### src/rtl/urv_dm_sequencer.sv
// Data-memory access sequencer for load/store instructions at the execute/writeback boundary.
// Optional bus timeout abort enabled with `define URV_DM_TIMEOUT_EN.
module urv_dm_sequencer #(
  parameter int unsigned g_timeout_cycles = 255
) (
  input  logic        clk_i,
  input  logic        rst_n_i,
  input  logic        x_valid_i,
  input  logic        x_load_i,
  input  logic        x_store_i,
  input  logic [2:0]  x_fun_i,
  input  logic [31:0] x_dm_addr_i,
  input  logic [31:0] x_dm_data_s_i,
  output logic [31:0] dm_addr_o,
  output logic [31:0] dm_data_s_o,
  output logic [3:0]  dm_data_select_o,
  output logic        dm_load_o,
  output logic        dm_store_o,
  input  logic        dm_ready_i,
  input  logic [31:0] dm_data_l_i,
  output logic [31:0] dm_data_l_o,
  output logic        dm_load_done_o,
  output logic        dm_store_done_o,
  output logic        dm_misaligned_o,
  output logic        dm_error_o
);

  typedef enum logic [1:0] {ST_IDLE, ST_WAIT, ST_DONE} state_t;

  state_t      state_q, state_d;
  logic [31:0] addr_q, addr_d;
  logic [31:0] wdata_q, wdata_d;
  logic [31:0] rdata_q, rdata_d;
  logic [3:0]  sel_q, sel_d;
  logic        load_q, load_d;
  logic        store_q, store_d;
  logic        ldone_q, ldone_d;
  logic        sdone_q, sdone_d;
  logic        mis_q, mis_d;
  logic        err_q, err_d;

  logic        req_c;
  logic        misaligned_c;
  logic [3:0]  sel_c;
  logic [31:0] wdata_c;
  logic        unused_c;

  // Size decode uses fun[1:0] only; signedness is resolved downstream.
  assign unused_c = x_fun_i[2] ^ (g_timeout_cycles != 0);
  assign req_c    = x_valid_i & (x_load_i | x_store_i);

  always_comb begin
    misaligned_c = 1'b0;
    sel_c        = 4'b1111;
    wdata_c      = x_dm_data_s_i;
    case (x_fun_i[1:0])
      2'b00: begin
        sel_c   = 4'b0001 << x_dm_addr_i[1:0];
        wdata_c = {4{x_dm_data_s_i[7:0]}};
      end
      2'b01: begin
        misaligned_c = x_dm_addr_i[0];
        sel_c        = x_dm_addr_i[1] ? 4'b1100 : 4'b0011;
        wdata_c      = {2{x_dm_data_s_i[15:0]}};
      end
      default: misaligned_c = (x_dm_addr_i[1:0] != 2'b00);
    endcase
  end

`ifdef URV_DM_TIMEOUT_EN
  localparam int unsigned CntW =
    ($clog2(g_timeout_cycles + 1) > 8) ? $clog2(g_timeout_cycles + 1) : 8;
  logic [CntW-1:0] cnt_q, cnt_d;
  logic            expire_c;
  assign expire_c = (cnt_q == CntW'(g_timeout_cycles - 1));
`endif

  always_comb begin
    state_d = state_q;
    addr_d  = addr_q;
    wdata_d = wdata_q;
    rdata_d = rdata_q;
    sel_d   = sel_q;
    load_d  = load_q;
    store_d = store_q;
    ldone_d = 1'b0;
    sdone_d = 1'b0;
    mis_d   = 1'b0;
    err_d   = 1'b0;
`ifdef URV_DM_TIMEOUT_EN
    cnt_d   = cnt_q;
`endif
    case (state_q)
      ST_IDLE: begin
        if (req_c) begin
          if (misaligned_c) begin
            state_d = ST_DONE;
            ldone_d = x_load_i;
            sdone_d = ~x_load_i;
            mis_d   = 1'b1;
          end else begin
            state_d = ST_WAIT;
            addr_d  = {x_dm_addr_i[31:2], 2'b00};
            wdata_d = wdata_c;
            sel_d   = sel_c;
            load_d  = x_load_i;
            store_d = ~x_load_i;
`ifdef URV_DM_TIMEOUT_EN
            cnt_d   = '0;
`endif
          end
        end
      end
      ST_WAIT: begin
        if (dm_ready_i) begin
          state_d = ST_DONE;
          load_d  = 1'b0;
          store_d = 1'b0;
          ldone_d = load_q;
          sdone_d = store_q;
          if (load_q) rdata_d = dm_data_l_i;
        end
`ifdef URV_DM_TIMEOUT_EN
        else if (expire_c) begin
          state_d = ST_DONE;
          load_d  = 1'b0;
          store_d = 1'b0;
          ldone_d = load_q;
          sdone_d = store_q;
          err_d   = 1'b1;
          if (load_q) rdata_d = '0;
        end else begin
          cnt_d = cnt_q + CntW'(1);
        end
`endif
      end
      ST_DONE: state_d = ST_IDLE;
      default: state_d = ST_IDLE;
    endcase
  end

  always_ff @(posedge clk_i) begin
    if (!rst_n_i) begin
      state_q <= ST_IDLE;
      addr_q  <= '0;
      wdata_q <= '0;
      rdata_q <= '0;
      sel_q   <= '0;
      load_q  <= 1'b0;
      store_q <= 1'b0;
      ldone_q <= 1'b0;
      sdone_q <= 1'b0;
      mis_q   <= 1'b0;
      err_q   <= 1'b0;
`ifdef URV_DM_TIMEOUT_EN
      cnt_q   <= '0;
`endif
    end else begin
      state_q <= state_d;
      addr_q  <= addr_d;
      wdata_q <= wdata_d;
      rdata_q <= rdata_d;
      sel_q   <= sel_d;
      load_q  <= load_d;
      store_q <= store_d;
      ldone_q <= ldone_d;
      sdone_q <= sdone_d;
      mis_q   <= mis_d;
      err_q   <= err_d;
`ifdef URV_DM_TIMEOUT_EN
      cnt_q   <= cnt_d;
`endif
    end
  end

  assign dm_addr_o        = addr_q;
  assign dm_data_s_o      = wdata_q;
  assign dm_data_select_o = sel_q;
  assign dm_load_o        = load_q;
  assign dm_store_o       = store_q;
  assign dm_data_l_o      = rdata_q;
  assign dm_load_done_o   = ldone_q;
  assign dm_store_done_o  = sdone_q;
  assign dm_misaligned_o  = mis_q;
  assign dm_error_o       = err_q;

endmodule

### config.mk
export PLATFORM = ihp-sg13g2
export DESIGN_NAME = urv_dm_sequencer
export DESIGN_NICKNAME = d
export VERILOG_FILES = /design/src/rtl/urv_dm_sequencer.sv
export SDC_FILE = /design/constraint.sdc
export NUM_CORES = 1
export LEC_CHECK = 0
export ABC_AREA = 0
export BUFFER_PORTS_ARGS = -buffer_cell sg13g2_buf_2
export CAP_MARGIN = 20
export CORE_AREA = 17 17 150 153
export DETAILED_ROUTE_END_ITERATION = 16
export DIE_AREA = 0 0 167 170
export PLACE_DENSITY = 0.92
export SLEW_MARGIN = 20
export SYNTH_ARGS = -nofsm -noshare
export SYNTH_HDL_FRONTEND = slang
export SYNTH_SLANG_ARGS = --single-unit
### constraint.sdc
create_clock -name clk_i -period 2.7 [get_ports clk_i]
set_input_delay 0.27 -clock clk_i [delete_from_list [all_inputs] [get_ports clk_i]]
set_output_delay 0.27 -clock clk_i [all_outputs]
set_load 0.05 [all_outputs]
==> impl_metrics.json, run 1 <==
{
  "status": "complete, but fails checks",
  "violations": "max-fanout violations",
  "drcViolationCount": 0,
  "first_pass_iters": 4,
  "worst-path-max-fanout": 8,
  "start_util_pct": 54.01,
  "clk_latency_ns": 0.34,
  "postCtsSetupBuffers": 0,
  "die_y_um": 170,
  "ir_drop_uv": 5749,
  "drv_cap": 0,
  "synth_top_area_share_pct": 54.34,
  "ctsResizeCount": 0,
  "routed_wirelength_um": 22950,
  "place_congestion": 0.5722,
  "wl_metal2_um": 11640,
  "drv_fanout": 1,
  "min-delay-start": "x_dm_addr_i[3]",
  "fin_setup_tns_ns": 0,
  "synth_compound_area_share_pct": 13.42,
  "crit_buf_inv": 3,
  "dieArea_mm2": 0.02839,
  "synth_xor_area_share_pct": 0,
  "period_minus_slack_ns": 1.552,
  "numPortBuffers": 206,
  "drtIter0Drc": 341,
  "reg2reg_depth": 7,
  "synth_area_leaders": "dfrbpq_1 54%, o21ai_1 9.6%, nand4_1 7.5%, nand2_1 7.4%, mux2_1 6.1%",
  "syn-cell-area_mm2": 0.009466,
  "wire_per_inst_um": 25.96,
  "synth_comb_area_leader": "simple AND/OR/NAND/NOR gates",
  "power_density_mw_per_mm2": 279.4,
  "cp_top_family": "simple AND/OR/NAND/NOR gates",
  "die_width_um": 167,
  "fmax_ghz": 0.6443,
  "hold_viol_final": 0,
  "grt_max_degree": 17,
  "root_buffer": "buf_4",
  "ys_seq_area_share_pct": 54.34,
  "yosysTopAreaCell": "dfrbpq_1",
  "yosys.area_share.simple_pct": 17.81,
  "cts_tree": "built",
  "worstMarginPinSlew_ns": 0.4641,
  "drive_gt1_share_pct": 25.57,
  "cpMostUsedCell": "buf_1",
  "min_to": "dm_addr_o[3]$_SDFFE_PN0P_",
  "leakage_nw": 400.4,
  "post-place-cells": 860,
  "whs_ns": 0.09732,
  "final_nets": 984,
  "antenna_found_initial": 0,
  "worstReg2RegEnd": "dm_data_s_o[16]$_SDFFE_PN0P_",
  "hold-path-cell-count": 3,
  "critical_path_arrival_ns": 1.76,
  "nWellTaps": 0,
  "drtAntennaViolNets": 0,
  "core_mm2": 0.01753,
  "cp_slowest_cell": "and2_1",
  "top_layer_used": "Metal5",
  "critPathMaxStageDelay_ns": 0.25,
  "skew_ns": 0.007888,
  "setup_slack_ns": 1.148,
  "hp-class": "input pin to flip-flop",
  "postCtsHoldBufs": 0,
  "min_period_over_period_pct": 57.48,
  "synth_cell_types": 26,
  "clockBufferDepth": 2,
  "syn_to_final_growth_pct": 30.15,
  "end_kind": "flip-flop",
  "synthMuxAreaShare_pct": 6.134,
  "worstSetupPathType": "flip-flop to flip-flop",
  "rrSetupSlack_ns": 1.15,
  "cts_max_level": 4,
  "row_count": 35,
  "dp_slack_ns": 1.082,
  "track_usage_pct": 10.78,
  "viasPerCell": 5.528,
  "clk_pin_slew_ns": 0.04,
  "io_pins": 211,
  "relSlewSlack_pct": 81.49,
  "fin_cells": 884,
  "synth_seq_cells": 105,
  "ys_warn_count": 1,
  "slew_violations": 0,
  "cts_buffers": 17,
  "grt_overflow": 0,
  "syn_inst": 536,
  "grt_pass1_wl_um": 34690,
  "rsz0062_at_grt": "no",
  "dr_total_vias": 4887,
  "synth.avg_cell_area_um2": 17.66,
  "diodes": 0,
  "cp.required_ns": 2.91,
  "wl_metal4_um": 820,
  "cts_sinks": 105,
  "metal3_length_um": 10480,
  "reg2reg_from": "state_q[1]$_SDFFE_PN0P_",
  "setup_viol": 0,
  "path_cells": "or2_1, nor3_2, and2_1, buf_1, buf_2, buf_1, o21ai_1",
  "dp_hpwl_um": 18720,
  "grt_pass1_vias": 4950,
  "cp-start-kind": "flip-flop"
}
cell families after synthesis:
| family | count (synthesis) |
|---|---|
| buffers and inverters | 66 |
| AOI/OAI and AO/OA | 140 |
| DFF | 105 |
| other | 2 |
| and+or+nand+nor | 191 |
| muxes | 32 |
power breakdown:
| part | internal (mW) | switching, mW |
|---|---|---|
| combinational | 0.132 | 0.272 |
| sequential | 2.18 | 0.0193 |
| clock | 0.455 | 0.387 |
state kept, by name (all words and copies together) (netlist names):
| register | count |
|---|---|
| dm_addr_o | 30 |
| state_q | 2 |
| dm_data_l_o | 32 |
| dm_load_o | 1 |
| dm_data_select_o | 4 |
| dm_data_s_o | 32 |
| dm_store_done_o | 1 |
| dm_store_o | 1 |
| dm_load_done_o | 1 |
| dm_misaligned_o | 1 |
synth_stat cells:
master    instances
tielo             1
nand2_1          96
nor3_2            1
nand2b_1          3
tiehi             1
nand4_1          65
buf_4             2
and4_1            1
nor3_1            3
mux2_1           32
inv_1             6
nor4_1            1
buf_1            31
and3_1            1
buf_16            5
nand3b_1          1
nand3_1           5
nor2_2            1
dfrbpq_1        105
or2_1             3
nor2_1            8
buf_8             4
o21ai_1         100
buf_2            18
and2_1            2
a21oi_1          40
metrics by stage:
step                      power, mW  util [%]  area, um^2
after detailed placement      2.617     67.84       11890
after global placement        2.608     67.84       11890
after floorplan               2.498         -       10240
after global routing          3.540     70.29       12320
final                         3.443     70.29       12320
after CTS                     3.453     70.29       12320
worst max path at each step:
stage,from,end,slack [ns],depth (start not counted)
after floorplan,x_dm_addr_i[0],dm_addr_o[10]$_SDFFE_PN0P_,1.67,8
after global placement,x_load_i,dm_data_s_o[15]$_SDFFE_PN0P_,1.09,8
after detailed placement,x_load_i,dm_data_s_o[15]$_SDFFE_PN0P_,1.08,8
after CTS,state_q[1]$_SDFFE_PN0P_,dm_data_s_o[15]$_SDFFE_PN0P_,1.13,7
after global routing,state_q[1]$_SDFFE_PN0P_,dm_data_s_o[16]$_SDFFE_PN0P_,0.99,7
final,state_q[1]$_SDFFE_PN0P_,dm_data_s_o[16]$_SDFFE_PN0P_,1.15,7
routing by layer:
| metal | GRT usage [%] | vias to the layer above |
|---|---|---|
| Metal3 | 17.23 | 134 |
| Metal4 | 0.3769 | 2 |
| Metal1 | - | 2562 |
| Metal2 | 26.79 | 2189 |
| Metal5 | 0 | - |
cell type report:
class	instances	area (um^2)
Fill cell	819	5207
Sequential cell	105	5144
Multi-Input combinational cell	363	3536
Timing Repair Buffer	278	2393
Tie cell	108	783.8
Clock buffer	17	391.9
Clock inverter	7	38.10
Inverter	6	32.66
tightest hold or removal path, delay by kind of cell:
| kind | cells | cell delay, ns |
|---|---|---|
| buffers and inverters | 1 | 0.06 |
| and+or+nand+nor | 1 | 0.04 |
| AOI/OAI and AO/OA | 1 | 0.04 |
cell usage in the layout, fill, tap and decap left out, drive strengths merged:
cell type  synthesis  routed
nor2               9       9
and4               1       1
o21ai            100     100
dfrbpq           105     105
nor3               4       4
a21oi             40      40
and2               2       2
mux2              32      32
buf               60     295
tiehi              1     105
tielo              1       3
nand2b             3       3
nand2             96      96
and3               1       1
nand3b             1       1
or2                3       3
inv                6      13
nor4               1       1
nand4             65      65
nand3              5       5
No activity file was read; power rests on OpenSTA's default activity.
==> run 2, diff against run 1 <==
- CORE_AREA: 17 17 150 153 -> 17 17 155 158
- DIE_AREA: 0 0 167 170 -> 0 0 172 175
- PLACE_DENSITY: 0.92 -> 0.86
- clock period: 2.7 -> 1.5 ns (I/O delays scaled with it)
==> run 2 against run 1 <==
  * The run still ends with max-fanout violations unresolved
  * Clock skew decreased by 0.0035 ns
  * Non-clock buffer count grew 74
  * Flip-flop and latch count stayed put
  * Final area up 9.1%
  * Worst setup slack got worse by 0.98 ns
  * Fmax is 17% higher
  * Largest power group unchanged
  * Sequential share of layout area down 3.5 points
  * Via count is 9.1% higher
  * Global-route usage is 0.30 points higher
  * Wire length up 10%
  * Critical path type unchanged
==> impl_metrics.json, run 2 (same netlist as run 1, synthesis figures left out) <==
{
  "status": "complete, but fails checks",
  "violations": "max-fanout violations",
  "cts_max_level": 4,
  "routed_wirelength_um": 25280,
  "nWellTaps": 0,
  "worst-path-max-fanout": 8,
  "fmax_ghz": 0.7510,
  "min_period_over_period_pct": 88.77,
  "diodes": 0,
  "fin_setup_tns_ns": 0,
  "dieArea_mm2": 0.03010,
  "die_y_um": 175,
  "dr_total_vias": 5333,
  "track_usage_pct": 11.08,
  "first_pass_iters": 5,
  "hp-class": "input pin to flip-flop",
  "cp.required_ns": 1.71,
  "grt_pass1_vias": 5235,
  "rsz0062_at_grt": "no",
  "die_width_um": 172,
  "numPortBuffers": 206,
  "final_cell_mix": "213 x buf_2, 105 x dfrbpq_1, 105 x tiehi, 100 x o21ai_1, 96 x nand2_1",
  "final_common_cell": "buf_2",
  "drv_cap": 0,
  "drtIter0Drc": 333,
  "core_mm2": 0.01868,
  "syn_to_final_growth_pct": 41.98,
  "io_pins": 211,
  "start_util_pct": 50.67,
  "drv_fanout": 1,
  "grt_max_degree": 17,
  "drtAntennaViolNets": 0,
  "wl_metal4_um": 1273,
  "post-place-cells": 871,
  "worstSetupPathType": "flip-flop to flip-flop",
  "clk_pin_slew_ns": 0.04,
  "end_kind": "flip-flop",
  "final_nets": 1058,
  "row_count": 36,
  "hold_viol_final": 0,
  "clockBufferDepth": 2,
  "period_minus_slack_ns": 1.332,
  "grt_overflow": 0,
  "fin_cells": 958,
  "power_density_mw_per_mm2": 469.7,
  "relSlewSlack_pct": 81.10,
  "viasPerCell": 5.567,
  "setup_viol": 0,
  "whs_ns": 0.02058,
  "ctsResizeCount": 0,
  "cts_buffers": 17,
  "top_layer_used": "Metal5",
  "worstMarginPinSlew_ns": 0.4740,
  "grt_pass1_wl_um": 37710,
  "root_buffer": "buf_4",
  "wl_metal2_um": 12960,
  "drcViolationCount": 0,
  "dp_hpwl_um": 18800,
  "place_congestion": 0.5712,
  "critical_path_arrival_ns": 1.54,
  "leakage_nw": 426.1,
  "cts_sinks": 105,
  "wire_per_inst_um": 26.38,
  "drive_gt1_share_pct": 24.22,
  "slew_violations": 0,
  "metal3_length_um": 11030,
  "cts_tree": "built",
  "cp-start-kind": "flip-flop",
  "clk_latency_ns": 0.34,
  "ir_drop_uv": 4956,
  "antenna_found_initial": 0,
  "skew_ns": 0.004380
}
[run 2: cell types whose count changed in the layout (fill, tap and decap cells not counted), sizes merged]
cell,change
buf,+11
dlygate4sd3,+63
[run 2: per-layer routing]
layer | track usage, % | vias to the layer above
Metal1 | - | 2708
Metal2 | 27.63 | 2421
Metal3 | 17.07 | 199
Metal4 | 0.6738 | 5
Metal5 | 0 | -
[run 2: path summary, 6_finish.rpt]
check                        startpoint                         end  slack [ns]  depth (start not counted)
max             state_q[0]$_SDFFE_PN0P_  dm_addr_o[13]$_SDFFE_PN0P_        0.17                          6
min                            x_load_i      dm_load_o$_SDFFE_PN0P_        0.02                          3
max reg2reg     state_q[0]$_SDFFE_PN0P_  dm_addr_o[13]$_SDFFE_PN0P_        0.17                          6
min reg2reg  dm_addr_o[31]$_SDFFE_PN0P_  dm_addr_o[31]$_SDFFE_PN0P_        0.29                          2
[run 2: cell type report]
| cell class | count | area, um^2 |
|---|---|---|
| Sequential cell | 105 | 5144 |
| Tie cell | 108 | 783.8 |
| Multi-Input combinational cell | 363 | 3536 |
| Clock buffer | 17 | 391.9 |
| Timing Repair Buffer | 352 | 3513 |
| Inverter | 6 | 32.66 |
| Fill cell | 835 | 5242 |
| Clock inverter | 7 | 38.10 |
[run 2: timing repair]
item / 4_1_cts / 5_1_grt
hold endpoints to repair: 61 / 2
hold buffers: 61 / 2
setup buffers: 0 / 0
[run 2: report_power, final]
| part | internal, mW | total [mW] | switching, mW |
|---|---|---|---|
| Clock | 0.819 | 1.51 | 0.694 |
| Combinational | 0.333 | 0.846 | 0.513 |
| Sequential | 3.92 | 3.95 | 0.0350 |
[run 2: per-stage QoR]
stage / power [mW] / setup WS, ns / utilization (%) / area (um^2)
floorplan: 4.496 / 0.4970 / - / 10240
global placement: 4.709 / 0.1954 / 64.13 / 11980
detailed placement: 4.722 / 0.1682 / 64.13 / 11980
CTS: 6.320 / 0.2083 / 71.77 / 13410
global route: 6.502 / 0.07649 / 71.94 / 13440
finish: 6.313 / 0.1685 / 71.94 / 13440
[run 2: worst max-delay path, cell delays in order, from the launching register on]
cell      delay, ns
dfrbpq_1       0.20
or2_1          0.13
nor3_2         0.15
buf_1          0.23
buf_1          0.22
nand4_1        0.20
o21ai_1        0.07
==> run 3, diff against run 2 <==
- CORE_AREA: 17 17 155 158 -> 18 18 156 159
- DIE_AREA: 0 0 172 175 -> 0 0 174 177
==> run 3 against run 2 <==
  * Hold slack better by 0.0018 ns
  * Non-clock buffer count down 55
  * The run still ends with max-fanout violations unresolved
  * Register-to-register slack about the same
  * Power up 13%
  * Largest cell class unchanged
  * Global-route usage down 0.93 points
  * Flip-flop and latch count unchanged
==> impl_metrics.json, run 3 (same netlist as run 1, synthesis figures left out) <==
{
  "status": "complete, but fails checks",
  "violations": "max-fanout violations",
  "drtAntennaViolNets": 0,
  "io_pins": 211,
  "dp_hpwl_um": 18600,
  "antenna_found_initial": 0,
  "multi_input_area_mm2": 0.003536,
  "cts_buffers": 17,
  "skew_ns": 0.008413,
  "die_width_um": 174,
  "ir_drop_uv": 9246,
  "finalPower_mw": 7.157,
  "diodes": 0,
  "rsz0062_at_grt": "no",
  "grt_overflow": 0,
  "final_nets": 1003,
  "post-place-cells": 872,
  "row_count": 37,
  "min_period_over_period_pct": 89.04,
  "syn_to_final_growth_pct": 36.42,
  "dieArea_mm2": 0.03080,
  "start_util_pct": 49.13,
  "grt_max_degree": 17,
  "power_density_mw_per_mm2": 554.3,
  "root_buffer": "buf_8",
  "p_switching_mw": 1.361,
  "nWellTaps": 0,
  "critPathMaxStageDelay_ns": 0.24,
  "drv_cap": 0,
  "p_sw_share_pct": 19.01,
  "whs_ns": 0.02239,
  "clockBufferDepth": 2,
  "drv_fanout": 1,
  "end_kind": "flip-flop",
  "drive_gt1_share_pct": 25.36,
  "routed_wirelength_um": 23580,
  "viasPerCell": 5.646,
  "slew_violations": 0,
  "die_y_um": 177,
  "seqCellArea_mm2": 0.005144,
  "cp_slowest_cell": "and2_1",
  "p_int_mw": 5.796,
  "worst-path-max-fanout": 8,
  "path_cells": "or2_1, nor3_2, and2_1, buf_8, buf_1, o21ai_1",
  "setup_viol": 0,
  "final_common_cell": "buf_2",
  "track_usage_pct": 10.15,
  "period_minus_slack_ns": 1.336,
  "clk_pin_slew_ns": 0.03,
  "fmax_ghz": 0.7488,
  "crit_buf_inv": 2,
  "first_pass_iters": 4,
  "wire_per_inst_um": 26.11,
  "final_cell_mix": "208 x buf_2, 105 x dfrbpq_1, 105 x tiehi, 100 x o21ai_1, 96 x nand2_1",
  "drcViolationCount": 0,
  "hold_viol_final": 0,
  "worstMarginPinSlew_ns": 0.4472,
  "cp_top_family": "simple AND/OR/NAND/NOR gates",
  "drtIter0Drc": 316,
  "clk_latency_ns": 0.30,
  "grt_pass1_wl_um": 35520,
  "dr_total_vias": 5098,
  "combPwrFrac_pct": 10.6,
  "p_clk_share_pct": 34.1,
  "relSlewSlack_pct": 82.17,
  "critical_path_arrival_ns": 1.50,
  "fillers": 941,
  "cts_max_level": 4,
  "hp-class": "input pin to flip-flop",
  "cp.required_ns": 1.66,
  "fin_setup_tns_ns": 0,
  "leakage_nw": 483.0,
  "cts_tree": "built",
  "cts_sinks": 105,
  "worstSetupPathType": "flip-flop to flip-flop",
  "cp-start-kind": "flip-flop",
  "setup_slack_ns": 0.1644,
  "core_mm2": 0.01927,
  "fin_cells": 903,
  "numPortBuffers": 206,
  "pwr-share-seq_pct": 55.4,
  "place_congestion": 0.5826,
  "grt_pass1_vias": 5055,
  "dp_slack_ns": 0.1908,
  "ctsResizeCount": 0
}
[run 3: routing by layer]
layer   wire length, um  vias up  GRT usage (%)
Metal5               15        -              0
Metal4              848        3              0
Metal3            10520      178          15.83
Metal2            12190     2309          26.09
Metal1                -     2608              -
[run 3: power groups by stage]
stage                     clock network [mW]  registers [mW]  logic [mW]
after floorplan                            0            4.15       0.341
after global placement                     0            3.99       0.716
after detailed placement                   0            4.00       0.728
after CTS                               2.49            3.96       0.746
after global routing                    2.58            3.97       0.811
final                                   2.44            3.96       0.756
[run 3: tightest hold or removal path, cell delays in order]
cell and delay (ns):
buf_2 0.06, nand4_1 0.04, o21ai_1 0.04
[run 3: per-stage QoR]
step                      instance area (um^2)  utilization [%]
final                                    12910            67.02
after global placement                   12010            62.34
after global routing                     12910            67.02
after floorplan                          10240                -
after detailed placement                 12010            62.34
after CTS                                12910            67.02
[run 3: worst paths after layout]
check                           slack, ns                        from  cells after the start                      endpoint
worst max-delay path                 0.16     state_q[1]$_SDFFE_PN0P_                      6  dm_data_s_o[18]$_SDFFE_PN0P_
worst min-delay path                 0.02             x_dm_addr_i[31]                      3    dm_addr_o[31]$_SDFFE_PN0P_
worst max register to register       0.16     state_q[1]$_SDFFE_PN0P_                      6  dm_data_s_o[18]$_SDFFE_PN0P_
worst min register to register       0.29  dm_addr_o[29]$_SDFFE_PN0P_                      2    dm_addr_o[29]$_SDFFE_PN0P_
[run 3: final cells by class]
| cell class | instances | share of cell area (%) |
|---|---|---|
| flip-flops and latches | 105 | 39.83 |
| clock buffers | 17 | 5.803 |
| tie cells | 108 | 6.070 |
| multi-input cells | 363 | 27.39 |
| clock inverters | 7 | 0.2951 |
| inverters | 6 | 0.2529 |
| repair buffers | 297 | 20.36 |
[run 3: what timing repair did]
item / 4_1_cts / 5_1_grt
endpoints found under the hold margin: 7 / 0
hold buffers: 7 / 0
setup buffers: 0 / 0
